==> src/rtl/bus_arbiter_n_pkg.sv <==
// Shared types, exception causes and helpers for the N-channel request/response arbiter.
package bus_arbiter_n_pkg;

    typedef enum logic [0:0] {
        ST_IDLE = 1'b0,
        ST_WAIT = 1'b1
    } state_e;

    localparam logic [4:0] EXC_INSN_FAULT  = 5'd1;
    localparam logic [4:0] EXC_LOAD_FAULT  = 5'd5;
    localparam logic [4:0] EXC_STORE_FAULT = 5'd7;

    localparam logic MODE_READ  = 1'b0;
    localparam logic MODE_WRITE = 1'b1;

    function automatic int idx_width(input int n);
        return (n > 32'sd1) ? $clog2(n) : 32'sd1;
    endfunction

    // Cause reported when the watchdog gives up on a transaction
    function automatic logic [4:0] fault_cause(input logic mode, input logic is_fetch);
        logic [4:0] cause;
        if (mode == MODE_WRITE) begin
            cause = EXC_STORE_FAULT;
        end else if (is_fetch) begin
            cause = EXC_INSN_FAULT;
        end else begin
            cause = EXC_LOAD_FAULT;
        end
        return cause;
    endfunction

endpackage

==> src/rtl/bus_arbiter_n_if.sv <==
// Upstream channel bundle plus the single downstream memory/MMU port of the arbiter.
interface bus_arbiter_n_if #(
    parameter int N_CH   = 2,
    parameter int ADDR_W = 32,
    parameter int DATA_W = 32
);
    localparam int STRB_W = DATA_W / 8;

    logic [N_CH-1:0]        up_req_enable;
    logic [N_CH-1:0]        up_req_mode;
    logic [N_CH*ADDR_W-1:0] up_req_addr;
    logic [N_CH*DATA_W-1:0] up_req_wdata;
    logic [N_CH*STRB_W-1:0] up_req_wstrb;
    logic [N_CH-1:0]        up_resp_enable;
    logic [DATA_W-1:0]      up_resp_data;
    logic [N_CH-1:0]        up_exc_enable;
    logic [4:0]             up_exc_vec;
    logic [31:0]            up_exc_tval;
    logic                   dn_req_enable;
    logic                   dn_req_mode;
    logic [ADDR_W-1:0]      dn_req_addr;
    logic [DATA_W-1:0]      dn_req_wdata;
    logic [STRB_W-1:0]      dn_req_wstrb;
    logic                   dn_resp_enable;
    logic [DATA_W-1:0]      dn_resp_data;
    logic                   dn_exc_enable;
    logic [4:0]             dn_exc_vec;
    logic [31:0]            dn_exc_tval;
    logic [N_CH-1:0]        proto_err;

    modport slave (
        input  up_req_enable, up_req_mode, up_req_addr, up_req_wdata, up_req_wstrb,
        output up_resp_enable, up_resp_data, up_exc_enable, up_exc_vec, up_exc_tval,
        output dn_req_enable, dn_req_mode, dn_req_addr, dn_req_wdata, dn_req_wstrb,
        input  dn_resp_enable, dn_resp_data, dn_exc_enable, dn_exc_vec, dn_exc_tval,
        output proto_err
    );

    modport master (
        output up_req_enable, up_req_mode, up_req_addr, up_req_wdata, up_req_wstrb,
        input  up_resp_enable, up_resp_data, up_exc_enable, up_exc_vec, up_exc_tval,
        input  dn_req_enable, dn_req_mode, dn_req_addr, dn_req_wdata, dn_req_wstrb,
        output dn_resp_enable, dn_resp_data, dn_exc_enable, dn_exc_vec, dn_exc_tval,
        input  proto_err
    );

endinterface

==> src/rtl/bus_arbiter_n_rr_pick.sv <==
// Combinational round-robin picker: first requester at or after the pointer, wrapping once.
module rr_pick
    import bus_arbiter_n_pkg::*;
#(
    parameter int N_CH  = 2,
    parameter int IDX_W = idx_width(N_CH)
) (
    input  logic [N_CH-1:0]  req,
    input  logic [IDX_W-1:0] ptr,
    output logic [N_CH-1:0]  grant,
    output logic [IDX_W-1:0] idx,
    output logic             valid
);

    logic [IDX_W-1:0] probe_s;

    // Walk the channels in priority order starting from the pointer
    always_comb begin
        grant   = '0;
        idx     = '0;
        valid   = 1'b0;
        probe_s = '0;
        for (int k = 0; k < N_CH; k++) begin
            probe_s = IDX_W'((int'(ptr) + k) % N_CH);
            if (!valid && req[probe_s]) begin
                valid          = 1'b1;
                idx            = probe_s;
                grant[probe_s] = 1'b1;
            end else begin
                valid = valid;
            end
        end
    end

endmodule

==> src/rtl/bus_arbiter_n.sv <==
// N-channel request/response arbiter: per-channel pending slots, round-robin issue, one transaction
// outstanding, response/exception routing to the owner and an optional watchdog fault.
module bus_arbiter_n
    import bus_arbiter_n_pkg::*;
#(
    parameter int N_CH    = 2,
    parameter int ADDR_W  = 32,
    parameter int DATA_W  = 32,
    parameter int TIMEOUT = 0
) (
    input  logic           clk,
    input  logic           rst,
    bus_arbiter_n_if.slave bus
);

    localparam int               STRB_W  = DATA_W / 8;
    localparam int               IDX_W   = idx_width(N_CH);
    localparam int               WD_W    = idx_width(TIMEOUT + 32'sd1);
    localparam bit               WD_ON   = (TIMEOUT > 32'sd0);
    localparam logic [WD_W-1:0]  WD_END  = WD_W'(WD_ON ? TIMEOUT - 32'sd1 : 32'sd0);
    localparam logic [IDX_W-1:0] LAST_CH = IDX_W'(N_CH - 32'sd1);

    state_e            state_r, state_next_s;
    logic [N_CH-1:0]   slot_valid_r, slot_mode_r, proto_err_r;
    logic [ADDR_W-1:0] slot_addr_r  [N_CH];
    logic [DATA_W-1:0] slot_wdata_r [N_CH];
    logic [STRB_W-1:0] slot_wstrb_r [N_CH];

    logic [N_CH-1:0]   cand_s, grant_oh_s, owner_oh_s;
    logic [IDX_W-1:0]  grant_idx_s, rr_ptr_r, owner_r;
    logic              grant_valid_s;
    logic              sel_mode_s;
    logic [ADDR_W-1:0] sel_addr_s;
    logic [DATA_W-1:0] sel_wdata_s;
    logic [STRB_W-1:0] sel_wstrb_s;
    logic              issue_s, resp_done_s, exc_done_s, wd_done_s, wd_expire_s;
    logic [WD_W-1:0]   wd_r;

    logic              dn_req_enable_r, dn_req_mode_r;
    logic [ADDR_W-1:0] dn_req_addr_r;
    logic [DATA_W-1:0] dn_req_wdata_r;
    logic [STRB_W-1:0] dn_req_wstrb_r;
    logic [N_CH-1:0]   up_resp_enable_r, up_exc_enable_r;
    logic [DATA_W-1:0] up_resp_data_r;
    logic [4:0]        up_exc_vec_r;
    logic [31:0]       up_exc_tval_r;

    // A same-cycle pulse competes alongside stored requests
    assign cand_s      = slot_valid_r | bus.up_req_enable;
    assign wd_expire_s = WD_ON && (wd_r == WD_END);

    rr_pick #(.N_CH(N_CH), .IDX_W(IDX_W)) u_pick (
        .req   (cand_s),
        .ptr   (rr_ptr_r),
        .grant (grant_oh_s),
        .idx   (grant_idx_s),
        .valid (grant_valid_s)
    );

    // Winner's fields: a stored request is older than any pulse on the same channel
    always_comb begin
        if (slot_valid_r[grant_idx_s]) begin
            sel_mode_s  = slot_mode_r[grant_idx_s];
            sel_addr_s  = slot_addr_r[grant_idx_s];
            sel_wdata_s = slot_wdata_r[grant_idx_s];
            sel_wstrb_s = slot_wstrb_r[grant_idx_s];
        end else begin
            sel_mode_s  = bus.up_req_mode[grant_idx_s];
            sel_addr_s  = bus.up_req_addr[grant_idx_s*ADDR_W +: ADDR_W];
            sel_wdata_s = bus.up_req_wdata[grant_idx_s*DATA_W +: DATA_W];
            sel_wstrb_s = bus.up_req_wstrb[grant_idx_s*STRB_W +: STRB_W];
        end
    end

    // Owner index as a one-hot routing mask
    always_comb begin
        owner_oh_s          = '0;
        owner_oh_s[owner_r] = 1'b1;
    end

    // FSM state register
    always_ff @(posedge clk) begin
        if (rst) begin
            state_r <= ST_IDLE;
        end else begin
            state_r <= state_next_s;
        end
    end

    // FSM next-state logic
    always_comb begin
        state_next_s = state_r;
        case (state_r)
            ST_IDLE: begin
                if (grant_valid_s) state_next_s = ST_WAIT;
                else               state_next_s = ST_IDLE;
            end
            ST_WAIT: begin
                if (exc_done_s || resp_done_s || wd_done_s) state_next_s = ST_IDLE;
                else                                        state_next_s = ST_WAIT;
            end
            default: state_next_s = ST_IDLE;
        endcase
    end

    // FSM outputs; exception beats response, and either beats the watchdog
    always_comb begin
        issue_s     = 1'b0;
        resp_done_s = 1'b0;
        exc_done_s  = 1'b0;
        wd_done_s   = 1'b0;
        case (state_r)
            ST_IDLE: issue_s = grant_valid_s;
            ST_WAIT: begin
                if (bus.dn_exc_enable)       exc_done_s  = 1'b1;
                else if (bus.dn_resp_enable) resp_done_s = 1'b1;
                else if (wd_expire_s)        wd_done_s   = 1'b1;
                else                         wd_done_s   = 1'b0;
            end
            default: issue_s = 1'b0;
        endcase
    end

    // Pending slots: a granted channel is cleared (stored entry issued or pulse bypassed)
    always_ff @(posedge clk) begin
        if (rst) begin
            slot_valid_r <= '0;
            slot_mode_r  <= '0;
            proto_err_r  <= '0;
            for (int i = 0; i < N_CH; i++) begin
                slot_addr_r[i]  <= '0;
                slot_wdata_r[i] <= '0;
                slot_wstrb_r[i] <= '0;
            end
        end else begin
            for (int i = 0; i < N_CH; i++) begin
                if (issue_s && grant_oh_s[i]) begin
                    slot_valid_r[i] <= 1'b0;
                end else if (bus.up_req_enable[i] && !slot_valid_r[i]) begin
                    slot_valid_r[i] <= 1'b1;
                    slot_mode_r[i]  <= bus.up_req_mode[i];
                    slot_addr_r[i]  <= bus.up_req_addr[i*ADDR_W +: ADDR_W];
                    slot_wdata_r[i] <= bus.up_req_wdata[i*DATA_W +: DATA_W];
                    slot_wstrb_r[i] <= bus.up_req_wstrb[i*STRB_W +: STRB_W];
                end else begin
                    slot_valid_r[i] <= slot_valid_r[i];
                end
                if (bus.up_req_enable[i] && slot_valid_r[i]) begin
                    proto_err_r[i] <= 1'b1;
                end else begin
                    proto_err_r[i] <= proto_err_r[i];
                end
            end
        end
    end

    // Downstream issue, watchdog and upstream completion registers
    always_ff @(posedge clk) begin
        if (rst) begin
            dn_req_enable_r  <= 1'b0;
            dn_req_mode_r    <= MODE_READ;
            dn_req_addr_r    <= '0;
            dn_req_wdata_r   <= '0;
            dn_req_wstrb_r   <= '0;
            owner_r          <= '0;
            rr_ptr_r         <= '0;
            wd_r             <= '0;
            up_resp_enable_r <= '0;
            up_resp_data_r   <= '0;
            up_exc_enable_r  <= '0;
            up_exc_vec_r     <= 5'd0;
            up_exc_tval_r    <= 32'd0;
        end else begin
            dn_req_enable_r  <= issue_s;
            up_resp_enable_r <= '0;
            up_exc_enable_r  <= '0;
            if (issue_s) begin
                dn_req_mode_r  <= sel_mode_s;
                dn_req_addr_r  <= sel_addr_s;
                dn_req_wdata_r <= sel_wdata_s;
                dn_req_wstrb_r <= sel_wstrb_s;
                owner_r        <= grant_idx_s;
                rr_ptr_r       <= (grant_idx_s == LAST_CH) ? '0 : grant_idx_s + 1'b1;
                wd_r           <= '0;
            end else if (state_r == ST_WAIT) begin
                wd_r <= wd_r + 1'b1;
            end else begin
                wd_r <= wd_r;
            end
            if (resp_done_s) begin
                up_resp_enable_r <= owner_oh_s;
                up_resp_data_r   <= bus.dn_resp_data;
            end else begin
                up_resp_data_r <= up_resp_data_r;
            end
            if (exc_done_s) begin
                up_exc_enable_r <= owner_oh_s;
                up_exc_vec_r    <= bus.dn_exc_vec;
                up_exc_tval_r   <= bus.dn_exc_tval;
            end else if (wd_done_s) begin
                up_exc_enable_r <= owner_oh_s;
                up_exc_vec_r    <= fault_cause(dn_req_mode_r, owner_r == '0);
                up_exc_tval_r   <= 32'(dn_req_addr_r);
            end else begin
                up_exc_vec_r <= up_exc_vec_r;
            end
        end
    end

    assign bus.dn_req_enable  = dn_req_enable_r;
    assign bus.dn_req_mode    = dn_req_mode_r;
    assign bus.dn_req_addr    = dn_req_addr_r;
    assign bus.dn_req_wdata   = dn_req_wdata_r;
    assign bus.dn_req_wstrb   = dn_req_wstrb_r;
    assign bus.up_resp_enable = up_resp_enable_r;
    assign bus.up_resp_data   = up_resp_data_r;
    assign bus.up_exc_enable  = up_exc_enable_r;
    assign bus.up_exc_vec     = up_exc_vec_r;
    assign bus.up_exc_tval    = up_exc_tval_r;
    assign bus.proto_err      = proto_err_r;

endmodule

==> src/flat_wrapper.sv <==
// flat-port wrapper written by rule: the top's interface ports become plain ports
module bus_arbiter_n_flat import bus_arbiter_n_pkg::*;
#(
    parameter int N_CH    = 2,
    parameter int ADDR_W  = 32,
    parameter int DATA_W  = 32,
    parameter int TIMEOUT = 0
)
  (clk, rst, bus_up_req_enable, bus_up_req_mode, bus_up_req_addr, bus_up_req_wdata, bus_up_req_wstrb, bus_up_resp_enable, bus_up_resp_data, bus_up_exc_enable, bus_up_exc_vec, bus_up_exc_tval, bus_dn_req_enable, bus_dn_req_mode, bus_dn_req_addr, bus_dn_req_wdata, bus_dn_req_wstrb, bus_dn_resp_enable, bus_dn_resp_data, bus_dn_exc_enable, bus_dn_exc_vec, bus_dn_exc_tval, bus_proto_err);
  bus_arbiter_n_if #(.N_CH(N_CH), .ADDR_W(ADDR_W), .DATA_W(DATA_W)) bus_i ();
  input  logic clk;
  input  logic rst;
  input wire logic [$bits(bus_i.up_req_enable)-1:0] bus_up_req_enable;
  input wire logic [$bits(bus_i.up_req_mode)-1:0] bus_up_req_mode;
  input wire logic [$bits(bus_i.up_req_addr)-1:0] bus_up_req_addr;
  input wire logic [$bits(bus_i.up_req_wdata)-1:0] bus_up_req_wdata;
  input wire logic [$bits(bus_i.up_req_wstrb)-1:0] bus_up_req_wstrb;
  output wire logic [$bits(bus_i.up_resp_enable)-1:0] bus_up_resp_enable;
  output wire logic [$bits(bus_i.up_resp_data)-1:0] bus_up_resp_data;
  output wire logic [$bits(bus_i.up_exc_enable)-1:0] bus_up_exc_enable;
  output wire logic [$bits(bus_i.up_exc_vec)-1:0] bus_up_exc_vec;
  output wire logic [$bits(bus_i.up_exc_tval)-1:0] bus_up_exc_tval;
  output wire logic [$bits(bus_i.dn_req_enable)-1:0] bus_dn_req_enable;
  output wire logic [$bits(bus_i.dn_req_mode)-1:0] bus_dn_req_mode;
  output wire logic [$bits(bus_i.dn_req_addr)-1:0] bus_dn_req_addr;
  output wire logic [$bits(bus_i.dn_req_wdata)-1:0] bus_dn_req_wdata;
  output wire logic [$bits(bus_i.dn_req_wstrb)-1:0] bus_dn_req_wstrb;
  input wire logic [$bits(bus_i.dn_resp_enable)-1:0] bus_dn_resp_enable;
  input wire logic [$bits(bus_i.dn_resp_data)-1:0] bus_dn_resp_data;
  input wire logic [$bits(bus_i.dn_exc_enable)-1:0] bus_dn_exc_enable;
  input wire logic [$bits(bus_i.dn_exc_vec)-1:0] bus_dn_exc_vec;
  input wire logic [$bits(bus_i.dn_exc_tval)-1:0] bus_dn_exc_tval;
  output wire logic [$bits(bus_i.proto_err)-1:0] bus_proto_err;
  assign bus_i.up_req_enable = bus_up_req_enable;
  assign bus_i.up_req_mode = bus_up_req_mode;
  assign bus_i.up_req_addr = bus_up_req_addr;
  assign bus_i.up_req_wdata = bus_up_req_wdata;
  assign bus_i.up_req_wstrb = bus_up_req_wstrb;
  assign bus_up_resp_enable = bus_i.up_resp_enable;
  assign bus_up_resp_data = bus_i.up_resp_data;
  assign bus_up_exc_enable = bus_i.up_exc_enable;
  assign bus_up_exc_vec = bus_i.up_exc_vec;
  assign bus_up_exc_tval = bus_i.up_exc_tval;
  assign bus_dn_req_enable = bus_i.dn_req_enable;
  assign bus_dn_req_mode = bus_i.dn_req_mode;
  assign bus_dn_req_addr = bus_i.dn_req_addr;
  assign bus_dn_req_wdata = bus_i.dn_req_wdata;
  assign bus_dn_req_wstrb = bus_i.dn_req_wstrb;
  assign bus_i.dn_resp_enable = bus_dn_resp_enable;
  assign bus_i.dn_resp_data = bus_dn_resp_data;
  assign bus_i.dn_exc_enable = bus_dn_exc_enable;
  assign bus_i.dn_exc_vec = bus_dn_exc_vec;
  assign bus_i.dn_exc_tval = bus_dn_exc_tval;
  assign bus_proto_err = bus_i.proto_err;
  bus_arbiter_n #(.N_CH(N_CH), .ADDR_W(ADDR_W), .DATA_W(DATA_W), .TIMEOUT(TIMEOUT)) u_core (.clk(clk), .rst(rst), .bus(bus_i));
endmodule
==> config.mk <==
export PLATFORM = ihp-sg13g2
export DESIGN_NAME = bus_arbiter_n_flat
export DESIGN_NICKNAME = d
export VERILOG_FILES = /design/src/rtl/bus_arbiter_n_pkg.sv /design/src/rtl/bus_arbiter_n_if.sv /design/src/rtl/bus_arbiter_n_rr_pick.sv /design/src/rtl/bus_arbiter_n.sv /design/src/flat_wrapper.sv
export SDC_FILE = /design/constraint.sdc
export NUM_CORES = 1
export LEC_CHECK = 0
export ABC_CLOCK_PERIOD_IN_PS = 1750
export BUFFER_PORTS_ARGS = -buffer_cell sg13g2_buf_4
export CORE_ASPECT_RATIO = 1.4
export CORE_MARGIN = 20
export CORE_UTILIZATION = 50
export CTS_CLUSTER_SIZE = 8
export DETAILED_ROUTE_END_ITERATION = 10
export PLACE_DENSITY = 0.86
export SKIP_CTS_REPAIR_TIMING = 1
export SLEW_MARGIN = 5
export SYNTH_ARGS = -nofsm -noshare
export SYNTH_HDL_FRONTEND = slang
export SYNTH_HIERARCHICAL = 1
export SYNTH_SLANG_ARGS = --single-unit
==> constraint.sdc <==
create_clock -name clk -period 1.75 [get_ports clk]
set_clock_uncertainty 0.15 [all_clocks]
set_input_delay 0.35 -clock clk [delete_from_list [all_inputs] [get_ports clk]]
set_output_delay 0.35 -clock clk [all_outputs]
set_load 0.01 [all_outputs]
==> impl_metrics.tcl <==
set metrics [dict create \
    synth.distinct_cells 24 \
    yosysTopAreaCellShare_pct 53.78 \
    yosysTopAreaCell "dfrbpq_1" \
    grt-ovfl-total 0 \
    grt_pass1_vias 13488 \
    ys_top_cells_by_area "dfrbpq_1 54%, mux2_1 12%, nand3_1 9.5%, nand4_1 5.7%, o21ai_1 4.8%" \
    path_class "reg2reg" \
    rsz0062_at_grt "no" \
    ys_seq_area_share_pct 53.78 \
    synthFlopType "dfrbpq_1" \
    ys_top_cells_by_count "288 x dfrbpq_1, 276 x nand3_1, 170 x mux2_1, 140 x inv_1, 139 x o21ai_1" \
    end_kind "register" \
    critPathTopFamily "simple AND/OR/NAND/NOR gates" \
    fill_cells 2185 \
    worst_path_most_repeated_cell "or2_1" \
    tns_ns 0 \
    arrival_ns 1.59 \
    routed_wl_um 69250 \
    cts_buffers 45 \
    max_freq_mhz 633.6 \
    avgSynthCellArea_um2 17.68 \
    well_tap_count 0 \
    cts.path.max_buffers 3 \
    floorplan.initialDensity_pct 51.38 \
    relSlewSlack_pct 83.51 \
    place_ws_ns -0.01523 \
    worst-path-buf-inv 2 \
    dieArea_um2 72650 \
    netlist_instances 1484 \
    startpoint_type "register" \
    rows 70 \
    fanout_violations 0 \
    nNetsFinal 2490 \
    hold_path_class "in2reg" \
    cts_sinks 288 \
    setup_viol 0 \
    vias 13429 \
    hold_ws_ns 0.06002 \
    crit_path_top_delay_cell "dfrbpq_1" \
    wire_per_inst_um 30.39 \
    cts_root_buf "buf_8" \
    syn_area_um2 26230 \
    drtAntennaViolNets 0 \
    coreArea_um2 51060 \
    ir_worst_vdd_uv 17600 \
    grt_usage_pct 12.38 \
    critPathMaxFanout 8 \
    period_share_pct 90.18 \
    htree_levels 3 \
    period_minus_slack_ns 1.578 \
    synth-seq-cells 288 \
    num_antenna_cells 0 \
    yosys_warnings 5 \
    antenna_found_initial 0 \
    drv_cap 0 \
    cts_tree "done" \
    status "complete, no violations" \
    grt_pass1_wl_um 104200 \
    hold_viol_final 0 \
    grt_max_degree 9 \
    clock_latency_ns 0.31 \
    multiInputGateArea_um2 9881 \
    via_per_inst 5.892 \
    drt_iter0_markers 969 \
    gp_congestion 0.6046 \
    die_w_um 233.6 \
    dp_hpwl_um 54810 \
    die_h_um 311.0 \
    yosysMostFrequentCell "dfrbpq_1" \
    io_pins 358 \
    finalMaxSlewViolations 0 \
    worst_pin_slew_ns 0.4136 \
    path_clk_slew_ns 0.03 \
    drc_errors 0 \
    leakagePower_uw 1.231 \
    fin_total_pwr_uw 17820 \
    crit_chain "or2_1 -> or2_1 -> nand3b_1 -> a21o_1 -> buf_2 -> buf_1 -> o21ai_1" \
    io_buffers 357 \
    p_per_area_nw_per_um2 491.4 \
    syn2layout_area_growth_pct 38.27 \
    fin_ws_ns 0.1718 \
    drive_gt1_share_pct 20.97 \
    critPathRequiredTime_ns 1.76 \
    final-seq-area_um2 14110 \
    max_stage_delay_ns 0.22 \
    firstDrtPassIters 5 \
]
[final cells by class]
class,instances,share of cell area (%)
clock buffer,49,5.587
inverter,140,2.101
timing repair buffer,609,20.41
sequential,288,38.90
multi-input combinational,905,27.24
tie,288,5.763
[layer usage]
layer	vias to the layer above	GRT usage, %	wire length (um)
Metal5	-	0	20
Metal2	6183	31.65	35930
Metal4	4	0.7356	3843
Metal3	519	18.56	29450
Metal1	6723	-	-
[registers in the layout (all words and copies together) (netlist names), 4 cells and up]
name,flops
u_core/bus.up_resp_data,32
u_core/slot_addr_r,64
u_core/bus.up_exc_vec,5
u_core/bus.dn_req_wdata,32
u_core/bus.dn_req_wstrb,4
u_core/bus.up_exc_tval,32
u_core/slot_wstrb_r,8
u_core/bus.dn_req_addr,32
u_core/slot_wdata_r,64
[cells in the final DEF (no fill, tap or decap), types with 43 or more instances in the layout]
master / Yosys / final
dfrbpq_1: 288 / 288
tiehi: 1 / 288
nand3_1: 276 / 276
buf_4: 22 / 371
nand4_1: 138 / 138
mux2_1: 170 / 170
nand2_1: 79 / 79
buf_2: 28 / 43
buf_1: 92 / 182
o21ai_1: 139 / 139
inv_1: 140 / 140
[power by group]
| part | internal, uW | switching [uW] | total, uW |
|---|---|---|---|
| sequential | 9600 | 204 | 9810 |
| clock | 3690 | 1960 | 5650 |
| combinational | 1150 | 1210 | 2370 |
[path summary, 6_finish.rpt]
kind	from	to	slack, ns	cells after the start
worst max register to register	u_core/slot_valid_r[1]	u_core/slot_addr_r[0][13]	0.17	7
worst max-delay path	u_core/slot_valid_r[1]	u_core/slot_addr_r[0][13]	0.17	7
worst min-delay path	rst	u_core/bus.up_exc_vec[2]	0.06	2
worst min register to register	u_core/bus.proto_err[1]	u_core/bus.proto_err[1]	0.14	2
[stage by stage]
step / instance area (um^2) / utilization (%) / instances
after floorplan: 28320 / - / 1771
after detailed placement: 34250 / 67.07 / 2230
after global routing: 36270 / 71.04 / 2279
after global placement: 34250 / 67.07 / 2230
final: 36270 / 71.04 / 2279
after CTS: 36270 / 71.04 / 2279
[cell families (layout without fill, tap and decap cells)]
kind of cell | after synthesis | in the layout | share of synthesized area (%)
AO/OA/AOI/OAI | 183 | 183 | 6.356
buffers and inverters | 290 | 798 | 8.521
flip-flops | 288 | 288 | 53.78
multiplexers | 170 | 170 | 11.76
other | 1 | 288 | 0.02767
AND/OR/NAND/NOR | 552 | 552 | 19.55
No activity file was read; power rests on OpenSTA's default activity.
